File: src/rtl/scalar_register_bank.sv
// Scalar register file: NUM_REGS x DATA_WIDTH flops, two combinational read ports, one write port.
// Optional same-cycle write-to-read forwarding is enabled by defining SCALAR_REG_BANK_BYPASS_EN.
`timescale 1ns/1ps
module scalar_register_bank #(
  parameter int unsigned DATA_WIDTH = 32,
  parameter int unsigned ADDR_WIDTH = 2
) (
  input  logic                  clk,
  input  logic                  rst,
  input  logic                  write_enable,
  input  logic [ADDR_WIDTH-1:0] rs1,
  input  logic [ADDR_WIDTH-1:0] rs2,
  input  logic [ADDR_WIDTH-1:0] rd,
  input  logic [DATA_WIDTH-1:0] write_data,
  output logic [DATA_WIDTH-1:0] ro1,
  output logic [DATA_WIDTH-1:0] ro2
);

  localparam int unsigned NUM_REGS = 2 ** ADDR_WIDTH;

  logic [DATA_WIDTH-1:0] regs_q [NUM_REGS];
  logic [NUM_REGS-1:0]   wr_sel;

  always_comb begin
    wr_sel = '0;
    if (write_enable) begin
      wr_sel[rd] = 1'b1;
    end
  end

  for (genvar g = 0; g < NUM_REGS; g++) begin : g_reg
    always_ff @(posedge clk or negedge rst) begin
      if (!rst) begin
        regs_q[g] <= '0;
      end else if (wr_sel[g]) begin
        regs_q[g] <= write_data;
      end
    end
  end

`ifdef SCALAR_REG_BANK_BYPASS_EN
  // rst gates the forward so reads show the cleared state while reset is held.
  logic fwd_ok;
  assign fwd_ok = write_enable && rst;

  always_comb begin
    ro1 = regs_q[rs1];
    ro2 = regs_q[rs2];
    if (fwd_ok && (rs1 == rd)) begin
      ro1 = write_data;
    end
    if (fwd_ok && (rs2 == rd)) begin
      ro2 = write_data;
    end
  end
`else
  always_comb begin
    ro1 = regs_q[rs1];
    ro2 = regs_q[rs2];
  end
`endif

endmodule

File: config.mk
export PLATFORM = ihp-sg13g2
export DESIGN_NAME = scalar_register_bank
export DESIGN_NICKNAME = d
export VERILOG_FILES = /design/src/rtl/scalar_register_bank.sv
export SDC_FILE = /design/constraint.sdc
export NUM_CORES = 1
export LEC_CHECK = 0
export ABC_CLOCK_PERIOD_IN_PS = 850
export BUFFER_PORTS_ARGS = -buffer_cell sg13g2_buf_2
export CORE_ASPECT_RATIO = 1.25
export CORE_MARGIN = 18
export CORE_UTILIZATION = 51
export CTS_BUF_LIST = sg13g2_buf_16
export DETAILED_ROUTE_END_ITERATION = 10
export HOLD_SLACK_MARGIN = 0.03
export PLACE_DENSITY = 0.88
export SLEW_MARGIN = 40
export SYNTH_ARGS = -nofsm -noshare
export SYNTH_HDL_FRONTEND = slang
export SYNTH_SLANG_ARGS = --single-unit
File: constraint.sdc
create_clock -name clk -period 0.85 [get_ports clk]
set_clock_uncertainty 0.2 [all_clocks]
set_input_delay 0.0425 -clock clk [delete_from_list [all_inputs] [get_ports clk]]
set_output_delay 0.0425 -clock clk [all_outputs]
set_load 0.02 [all_outputs]
# == Yosys cells after proc, flatten, opt, wreduce, memory -nomap -nowiden ==
# Cells that the tools add are included.
# classes
mux,9
order_cmp,4
n_bitwise,2
eq_ne,0
shifts,0
addsub,0
n_mul,0
n_div,0
reduce_logical,1
# ops
cell,n
binary-select mux 32 bit (select 2 bit),2
2-to-1 mux 32 bit,4
"greater-or-equal comparator 3 bit, second input constant",2
inverter 2 -> 3 bit,2
2-to-1 mux 4 bit,1
"< comparator 2 x 3 -> 1 bit, second input constant",1
demux 1 bit (select 2 bit),1
"greater-or-equal comparator 2 x 1 -> 1 bit, second input constant",1
logical AND 1 bit,1
2-to-1 mux 1 bit,1
# totals
mem_count,0
out_inout_bits,64
latch_bits,0
ramBits,0
ff_bits,128
mem_bits_ro,0
elab_cells,20
inputBits,41

# == Logic depth before layout (Yosys ltp) ==
# Gate-level depths: netlist of the first run.
# depth
ltp_word,5
ltp_mapped,5

# == Least setup slack after synthesis of the first run ==
# OpenSTA, ideal clock, no wires.
# synth_timing
path_kind,in2reg
from,input port write_enable
to,register regs_q[100] (netlist name)
t_required_ns,0.528
n_path_buf,1
path_stages,4
setup_slack_ns,-0.069
t_arrival_ns,0.597
setup_time_ns,0.122
path_cell_list,inv_4 -> nor3_2 -> buf_8 -> mux2_1
# synth_between
elab_chain_cells,1
# synth_rtl
item,line,text
"start, declared",10,"input logic write_enable,"
2-to-1 mux 4 bit,26,if (write_enable) begin
"end signal, assigned by index",36,regs_q[g] <= write_data;
"end, declared",21,logic [DATA_WIDTH-1:0] regs_q [NUM_REGS];
# Every way passes these cells.
# A chain may end at the register's enable or synchronous reset.

# == Worst setup path after layout of the first run ==
# layout_timing
from,register regs_q[4] (netlist name)
to,output port ro2[4]
# layout_between
elab_chain_cells,3
# layout_rtl
item,line,text
binary-select mux 32 bit (select 2 bit),59,ro2 = regs_q[rs2];
2-to-1 mux 32 bit (not written as such) (2 in a row),59,
"end, declared",16,output logic [DATA_WIDTH-1:0] ro2
# Every way passes these cells. The select of a mux whose other input is x is not followed.

==> results of run 1 <==
worst reg2reg max path, stage delays in order (launching register included):
cell and delay, ns:
dfrbpq_2 0.19, buf_1 0.07, buf_1 0.07, mux2_1 0.15
layout make-up:
type                    count  area, sq um
repair buffers            297         4120
fillers                   658         4610
multi-input cells         196         4820
flip-flops and latches    128         6460
clock buffers              49         2220
inverters                   2         36.3
kinds of logic (layout without fill, tap and decap cells):
group                  count (synthesis)  in the layout  synth area share, %
multiplexers                         192            192                 41.5
flip-flops                           128            128                 54.6
AND/OR/NAND/NOR                        4              4                0.442
buffers and inverters                 32            348                 3.50
per-stage QoR:
step	hold WS [ns]	power (mW)
final	-0.0511	26.0
after global routing	-0.0581	26.5
after CTS	-0.0782	25.4
after detailed placement	0.0614	13.3
after global placement	0.0585	13.1
after floorplan	-0.0605	11.8
synth_stat cells:
cell / n / area [sq um]
mux4_1: 64 / 2440
buf_8: 6 / 142
mux2_1: 124 / 2250
nand3_1: 2 / 18.1
inv_4: 2 / 21.8
buf_4: 6 / 87.1
mux2_2: 4 / 79.8
buf_1: 6 / 43.5
dfrbpq_1: 128 / 6270
buf_2: 12 / 109
nor3_2: 2 / 32.7
worst paths after layout:
| path | end | cells past startpoint |
|---|---|---|
| setup / recovery | ro2[4] | 2 |
| hold / removal | regs_q[119]$_DFFE_PN0P_ | 4 |
| setup reg to reg | regs_q[37]$_DFFE_PN0P_ | 3 |
| hold reg to reg | regs_q[46]$_DFFE_PN0P_ | 1 |
| max in group asynchronous | regs_q[57]$_DFFE_PN0P_ | 4 |
| min in group asynchronous | regs_q[33]$_DFFE_PN0P_ | 3 |
timing repair:
item,4_1_cts,5_1_grt
setup buffers,42,17
endpoints found under the setup margin,64,67
hold buffers,37,3
endpoints found under the hold margin,135,40
resized for setup,115,28
power by group:
part	switching, mW	internal [mW]
Clock	2.96	8.34
Combinational	1.72	2.58
Sequential	0.668	9.73
Total	5.36	20.6
layer usage:
layer   global-route usage, %  wire length (um)
Metal5                      0                 0
Metal4                  0.361              1290
Metal3                   15.8             12000
Metal2                   32.8             18500
==> reports/qor.csv, run 1 <==
metric,value,unit
status,"complete, but fails checks",
failing checks,"hold timing, fanout limit, setup timing",
TritonRoute pass-1 iters,4,
port bufs,104,
largest net degree at the start of global routing,17,
fmax,910,MHz
Max stage delay on crit path,0.26,ns
Tmin final,1.10,ns
first-pass GRT wire length,44200,um
Yosys cell types,11,
Post-Syn Nets,397,
Critical Path Start,regs_q[4]$_DFFE_PN0P_,
worst hold path class,in2reg,
Final Non-Filler Cells,672,
"Worst Path Class, Setup",reg2out,
Die Y,204,um
crit path buf inv count,1,
Ant. Diodes,0,
slew margin rel.,88.6,%
CTS Buffer Depth,3,
I/O pins,105,
Clock Tree Root,buf_16,
"reg-to-reg slack, setup",0.05,ns
Starting Density,51.6,%
vias per cell,7.34,
# clock sinks,128,
routed length per instance,47.4,um
RSZ-0062 raised after global routing,true,
fin nets,715,
Leakage Power,534,nW
CP max stage cell,mux4_1,
Layout area overhead,53.7,%
final worst-path cycle share,129,%
CTS clock-pin slew for the worst setup and hold paths,0.02,ns
Util after Layout,79.3,%
final HPWL from detailed placement,17800,um
Syn Area/Cell,32.3,sq um
Die X-Extent,170,um
placed cell areas,13600,sq um
type of origin of the critical path,register,
sequential fraction of the synthesis area,54.6,%
Cells after Synth,356,
# DRC,0,
initial DRC count,425,
most frequent cells in the layout,"mux2_1, dfrbpq_2, buf_2",
vias,4931,
setup_tns,-12.33,ns
RR Startpoint,regs_q[37]$_DFFE_PN0P_,
data arrival time of the worst path,0.86,ns
Skew-Pair Late Insertion Delay,0.29,ns
worst slew pin tran,0.285,ns
initial antenna violation count,0,
Crit. End Element,primary output,
layout cell share with drive strength beyond 1,50.9,%
max_cap viols,0,
number of synthesized register bits,128,
Antenna Nets Post-Route,0,
DRT Wirelength,31800,um
Max Slew Vio Count,0,
CTS H-tree lvls,5,
pwr dens,1470,nW/um^2
CP required,0.61,ns
crit path max fanout,3,
Post-Syn Area,11500,sq um
setup violators final,77,
TAP cells,0,
crit path cell chain,mux4_1 -> buf_8,
vias in the first global route,5104,
Synth Warn #,1,
"delay-heaviest family, CP",multiplexers,
clock buffer count from CTS,49,
Largest regs,regs_q (128),
die area,34700,sq um
GRT overflow,0,
TritonCTS clock tree,done,
"commonest non-fill, non-tap cell in the layout",mux2_1,
number of flip-flops in the largest register,128,
hold path startpoint,rd[0],
core area,22300,sq um
Fin Hold WS,-0.0511,ns
Reg with most FFs,regs_q,
cell area after layout,17700,sq um
VDD IR max,0.0108,V
GP Congestion,0.498,
dpl ws,-0.192,ns
max-fanout violation count,1,
"Hold Vio Cnt, Final",16,
placed instance count,524,
number of cell rows,44,
Total GRT Usage,11.8,%
setup ws final,-0.249,ns
Note: power is estimated with default switching activity, not from simulation.
==> run 2: changes to the inputs <==
- BUFFER_PORTS_ARGS: -buffer_cell sg13g2_buf_2 -> -buffer_cell sg13g2_buf_4
- CORE_UTILIZATION: 51 -> 50
- PLACE_DENSITY: 0.88 -> 0.86
==> run 2 against run 1 <==
Net effect:
- the run still ends with hold timing, fanout limit, setup timing unresolved
- worst hold slack improved by 0.0053 ns
- utilization decreased by 2.6 points
- sequential power about the same
- register-to-register slack improved by 0.05 ns
- fmax increased by 1.7%
- worst setup slack improved by 0.018 ns
- first-iteration DRC count decreased by 35%
- sequential share of layout area increased by 0.91 points
- die area increased by 1.6%
- wire length decreased by 15%
- count of clock-buffer cells in the layout unchanged
==> reports/qor.csv, run 2 (synthesis gave the netlist of run 1 again) <==
metric,value,unit,change
status,"complete, but fails checks",,unchanged
failing checks,"hold timing, fanout limit, setup timing",,unchanged
Crit. End Element,primary output,,unchanged
power share of the clock group,43.8,%,was 43.5%
Skew-Pair Late Insertion Delay,0.28,ns,was 0.29 ns
routed length per instance,43.7,um,was 47.4 um
Metal2 wire length,16000,um,was 18500 um
GRT overflow,0,,unchanged
Layout area overhead,50.3,%,was 53.7%
Largest regs,regs_q (128),,unchanged
fin nets,663,,was 715
Metal3 WL,10400,um,was 12000 um
data arrival time of the worst path,0.84,ns,was 0.86 ns
vias per cell,7.07,,was 7.34
GP Congestion,0.495,,was 0.498
port bufs,104,,unchanged
dpl ws,-0.188,ns,was -0.192 ns
max-fanout violation count,1,,unchanged
clock buffer count from CTS,49,,unchanged
setup ws final,-0.231,ns,was -0.249 ns
Reg with most FFs,regs_q,,unchanged
# DRC,0,,unchanged
final worst-path cycle share,127,%,was 129%
Antenna Nets Post-Route,0,,unchanged
initial DRC count,277,,was 425
CP required,0.61,ns,about the same
worst hold path class,in2reg,,unchanged
I/O pins,105,,unchanged
TAP cells,0,,unchanged
CTS Buffer Depth,3,,unchanged
DR WL Metal4,697,um,was 1290 um
worst slew pin tran,0.249,ns,was 0.285 ns
TritonRoute pass-1 iters,4,,unchanged
most frequent cells in the layout,"mux2_1, dfrbpq_2, buf_4",,"was mux2_1, dfrbpq_2, buf_2"
Clock Tree Root,buf_16,,unchanged
fmax,925,MHz,was 910 MHz
Max Slew Vio Count,0,,unchanged
layout cell share with drive strength beyond 1,54.0,%,was 50.9%
"commonest non-fill, non-tap cell in the layout",mux2_1,,unchanged
setup violators final,112,,was 77
slew margin rel.,90.1,%,was 88.6%
Flop pwr share,40.9,%,was 40.0%
Fin Hold WS,-0.0458,ns,was -0.0511 ns
vias in the first global route,4729,,was 5104
max_cap viols,0,,unchanged
Ant. Diodes,0,,unchanged
Tmin final,1.08,ns,was 1.10 ns
DRT Wirelength,27100,um,was 31800 um
Util after Layout,76.7,%,was 79.3%
number of flip-flops in the largest register,128,,unchanged
Starting Density,51.0,%,was 51.6%
RSZ-0062 raised after global routing,true,,unchanged
"Worst Path Class, Setup",reg2out,,unchanged
internal power,20.4,mW,was 20.6 mW
CTS H-tree lvls,5,,unchanged
first-pass GRT wire length,38900,um,was 44200 um
Leakage Power,563,nW,was 534 nW
vias,4386,,was 4931
crit path max fanout,3,,unchanged
Die X-Extent,172,um,was 170 um
VDD IR max,0.0165,V,was 0.0108 V
largest net degree at the start of global routing,17,,unchanged
type of origin of the critical path,register,,unchanged
"Hold Vio Cnt, Final",11,,was 16
core area,22500,sq um,was 22300 sq um
Total GRT Usage,10.0,%,was 11.8%
final HPWL from detailed placement,16800,um,was 17800 um
NetSw,4.91,mW,was 5.36 mW
Gate power share,15.3,%,was 16.6%
Die Y,206,um,was 204 um
# clock sinks,128,,unchanged
pwr dens,1470,nW/um^2,about the same
CTS clock-pin slew for the worst setup and hold paths,0.02,ns,about the same
initial antenna violation count,0,,unchanged
PnR Total Power,25.4,mW,was 26.0 mW
Sw Ratio,19.4,%,was 20.6%
die area,35300,sq um,was 34700 sq um
TritonCTS clock tree,done,,unchanged
number of cell rows,44,,unchanged
run 2: cell types whose count changed in the layout (fill, tap and decap cells not counted), sizes merged:
cell,change
buf,-55
dlygate4sd1,+1
dlygate4sd3,+2
run 2: area by class of cell:
| class | instances | area [sq um] |
|---|---|---|
| sequential | 128 | 6480 |
| fill | 696 | 5240 |
| multi-input combinational | 196 | 4820 |
| timing repair buffer | 245 | 3720 |
| clock buffer | 49 | 2220 |
| inverter | 2 | 36.3 |
run 2: critical path, stage by stage, from the launching register on:
cell and delay [ns]:
dfrbpq_1 0.20, mux4_1 0.22, buf_4 0.13
run 2: metal layers:
metal	share of wire (%)	GRT usage [%]
Metal4	2.6	0
Metal5	0.011	0
Metal3	39	14.2
Metal2	59	27.2
run 2: path summary, 6_finish.rpt:
| path | slack [ns] | cells after the start | to | from |
|---|---|---|---|---|
| worst min register to register | 0.13 | 1 | regs_q[43]$_DFFE_PN0P_ | regs_q[43]$_DFFE_PN0P_ |
| worst max-delay path | -0.23 | 2 | ro1[31] | regs_q[127]$_DFFE_PN0P_ |
| worst min-delay path | -0.05 | 4 | regs_q[127]$_DFFE_PN0P_ | rd[0] |
| min in group asynchronous | 0.06 | 2 | regs_q[36]$_DFFE_PN0P_ | rst |
| max in group asynchronous | -0.11 | 4 | regs_q[70]$_DFFE_PN0P_ | rst |
| worst max register to register | 0.10 | 3 | regs_q[26]$_DFFE_PN0P_ | regs_q[26]$_DFFE_PN0P_ |
run 2: per-stage QoR:
stage	hold slack, ns	TNS, ns	std cells	instance area, sq um
3_3_place_gp	0.0474	-16.02	506	13900
2_1_floorplan	-0.0605	-3.13	356	11600
5_1_grt	-0.0570	-16.69	620	17300
4_1_cts	-0.0643	-23.94	603	17000
3_5_place_dp	0.0493	-18.49	507	13900
6_report	-0.0458	-13.19	620	17300
run 2: timing repair:
| action | in CTS | in global routing |
|---|---|---|
| gates resized for setup | 86 | 42 |
| setup buffers | 6 | 15 |
| cloned | 0 | 0 |
| hold endpoints to repair | 234 | 36 |
| hold buffers | 41 | 4 |
| endpoints found under the setup margin | 64 | 155 |
run 2: power by group through the flow:
stage	clock (mW)	sequential (mW)	combinational, mW
5_1_grt	11.4	10.5	4.06
6_report	11.1	10.4	3.87
3_3_place_gp	0	10.0	3.36
3_5_place_dp	0	10.1	3.43
4_1_cts	11.1	10.3	3.68
2_1_floorplan	0	9.89	1.94
==> run 3: changes to the inputs <==
--- a/config.mk
+++ b/config.mk
@@ -14,2 +14,3 @@
 export DETAILED_ROUTE_END_ITERATION = 10
+export GPL_ROUTABILITY_DRIVEN = 0
 export HOLD_SLACK_MARGIN = 0.03
==> constraint.sdc (replaced) <==
create_clock -name clk -period 0.85 [get_ports clk]
set_clock_uncertainty 0.2 [all_clocks]
set_input_delay 0.17 -clock clk [delete_from_list [all_inputs] [get_ports clk]]
set_output_delay 0.17 -clock clk [all_outputs]
set_load 0.02 [all_outputs]
==> run 3 against run 2 <==
Net effect:
- largest power group unchanged
- sequential power barely moved
- worst setup slack worse by 0.10 ns
- sequential cell count stayed put
- power is 0.29% higher
- die area unchanged
- clock power is essentially flat
- combinational power is 2% higher
- wire length increased by 0.56%
- utilization up 2.3 points
- count of clock-buffer cells in the layout unchanged
- the flow finishes with violations (fanout limit, setup timing)
- first-iteration DRC count down 2.2%
- fmax is 8.7% lower
==> reports/qor.csv, run 3 (synthesis gave the netlist of run 1 again) <==
metric,value,unit,change
status,"complete, but fails checks",,unchanged
failing checks,"fanout limit, setup timing",,"was hold timing, fanout limit, setup timing"
pwr dens,1430,nW/um^2,was 1470 nW/um^2
RR Startpoint,regs_q[12]$_DFFE_PN0P_,,was regs_q[26]$_DFFE_PN0P_
"commonest non-fill, non-tap cell in the layout",mux2_1,,unchanged
CP required,0.48,ns,was 0.61 ns
die area,35300,sq um,unchanged
TritonRoute pass-1 iters,4,,unchanged
Gate power share,15.5,%,was 15.3%
max_cap viols,0,,unchanged
number of flip-flops in the largest register,128,,unchanged
Reg with most FFs,regs_q,,unchanged
terminus of the critical flop-to-flop path,regs_q[12]$_DFFE_PN0P_,,was regs_q[26]$_DFFE_PN0P_
crit path cell chain,mux4_1 -> buf_8,,was mux4_1 -> buf_4
core area,22500,sq um,unchanged
"reg-to-reg slack, setup",0.10,ns,about the same
"Worst Path Class, Setup",reg2out,,unchanged
crit path max fanout,3,,unchanged
Die X-Extent,172,um,unchanged
placed cell areas,14300,sq um,was 13900 sq um
vias in the first global route,4838,,was 4729
worst slew pin tran,0.155,ns,was 0.249 ns
TritonCTS clock tree,done,,unchanged
Total GRT Usage,10.5,%,was 10.0%
Sw Ratio,19.3,%,was 19.4%
fin nets,688,,was 663
"delay-heaviest family, CP",multiplexers,,unchanged
slew margin rel.,93.8,%,was 90.1%
Tmin final,1.18,ns,was 1.08 ns
Max Slew Vio Count,0,,unchanged
VDD IR max,0.0183,V,was 0.0165 V
crit path buf inv count,1,,unchanged
vias per cell,6.98,,was 7.07
most frequent cells in the layout,"mux2_1, dfrbpq_2, buf_4",,unchanged
worst hold path class,in2async,,was in2reg
GRT overflow,0,,unchanged
vias,4499,,was 4386
post-cts hold buffer count,32,,was 41
Max stage delay on crit path,0.24,ns,was 0.22 ns
TAP cells,0,,unchanged
CTS Buffer Depth,3,,unchanged
initial antenna violation count,0,,unchanged
internal power,20.5,mW,was 20.4 mW
first-pass GRT wire length,40400,um,was 38900 um
PnR Total Power,25.4,mW,about the same
data arrival time of the worst path,0.81,ns,was 0.84 ns
"Hold Vio Cnt, Final",0,,was 11
fill count,644,,was 696
CP max stage cell,mux4_1,,unchanged
clock buffer count from CTS,49,,unchanged
DRT Wirelength,27300,um,was 27100 um
# clock sinks,128,,unchanged
setup ws final,-0.335,ns,was -0.231 ns
Reg2Reg Depth,3,,unchanged
number of cell rows,44,,unchanged
dpl ws,-0.329,ns,was -0.188 ns
fmax,844,MHz,was 925 MHz
# DRC,0,,unchanged
Layout area overhead,54.8,%,was 50.3%
Ant. Diodes,0,,unchanged
Largest regs,regs_q (128),,unchanged
cell area after layout,17800,sq um,was 17300 sq um
I/O pins,105,,unchanged
initial DRC count,271,,was 277
Antenna Nets Post-Route,0,,unchanged
Starting Density,51.0,%,unchanged
Util after Layout,79.0,%,was 76.7%
routed length per instance,42.3,um,was 43.7 um
Flop pwr share,40.8,%,was 40.9%
largest net degree at the start of global routing,17,,unchanged
Crit. End Element,primary output,,unchanged
CTS H-tree lvls,5,,unchanged
layout cell share with drive strength beyond 1,53.0,%,was 54.0%
final worst-path cycle share,139,%,was 127%
Clock Tree Root,buf_16,,unchanged
power share of the clock group,43.7,%,was 43.8%
port bufs,104,,unchanged
NetSw,4.91,mW,about the same
type of origin of the critical path,register,,unchanged
RSZ-0062 raised after global routing,true,,unchanged
Die Y,206,um,unchanged
setup violators final,64,,was 112
CTS clock-pin slew for the worst setup and hold paths,0.02,ns,about the same
max-fanout violation count,1,,unchanged
Skew-Pair Late Insertion Delay,0.28,ns,about the same
Leakage Power,549,nW,was 563 nW
final HPWL from detailed placement,17100,um,was 16800 um
-- run 3: changes by cell type in the layout (fill, tap and decap cells not counted) --
cell and change:
dfrbpq_1 +2, dlygate4sd3_1 -10, buf_16 +10, buf_1 +27, buf_2 -5, dfrbpq_2 -2
dlygate4sd1_1 -1, buf_8 +4
-- run 3: timing repair --
action / in CTS / in global routing
endpoints found under the hold margin: 133 / 7
setup buffers: 7 / 13
pin swaps: 0 / 4
gates resized for setup: 103 / 38
setup endpoints to repair: 70 / 108
-- run 3: stage by stage --
stage | hold slack [ns] | setup TNS [ns] | cells
after floorplan | 0.0670 | -20.57 | 356
after global placement | 0.118 | -50.11 | 545
after detailed placement | 0.122 | -52.64 | 545
after CTS | 0.000802 | -19.80 | 633
after global routing | 0.0126 | -21.33 | 645
final | 0.0308 | -18.57 | 645
-- run 3: worst max path at each step --
stage / startpoint / to / cells after the start
2_1_floorplan: rd[1] / regs_q[33]$_DFFE_PN0P_ / 4
3_3_place_gp: rs2[0] / ro2[0] / 4
3_5_place_dp: rs1[0] / ro1[27] / 4
4_1_cts: regs_q[44]$_DFFE_PN0P_ / ro1[12] / 2
5_1_grt: regs_q[5]$_DFFE_PN0P_ / ro1[5] / 2
6_report: regs_q[59]$_DFFE_PN0P_ / ro1[27] / 2
-- run 3: metal layers --
metal	part of all wire, %	global-route usage (%)	wire length, um	vias to the layer above
Metal1	-	-	-	2166
Metal2	60	29.0	16500	2235
Metal3	37	14.0	10200	98
Metal4	2.3	0.379	638	0
Metal5	0	0	0	-
-- run 3: final cells by class --
type                            instances  area [sq um]  share of cell area (%)
Sequential cell                       128          6470                    36.4
Multi-Input combinational cell        196          4820                    27.1
Timing Repair Buffer                  270          4240                    23.8
Clock buffer                           49          2220                    12.5
Inverter                                2          36.3                   0.204
-- run 3: power by group through the flow --
stage	clock network (mW)	logic (mW)	registers (mW)
floorplan	0	2.01	9.89
global placement	0	3.50	10.0
detailed placement	0	3.56	10.1
CTS	11.1	3.83	10.3
global route	11.4	4.15	10.5
finish	11.1	3.95	10.4
-- run 3: worst register-to-register path: stages (launching register included) --
cell and delay (ns):
dfrbpq_2 0.19, buf_1 0.07, buf_1 0.06, mux2_1 0.11
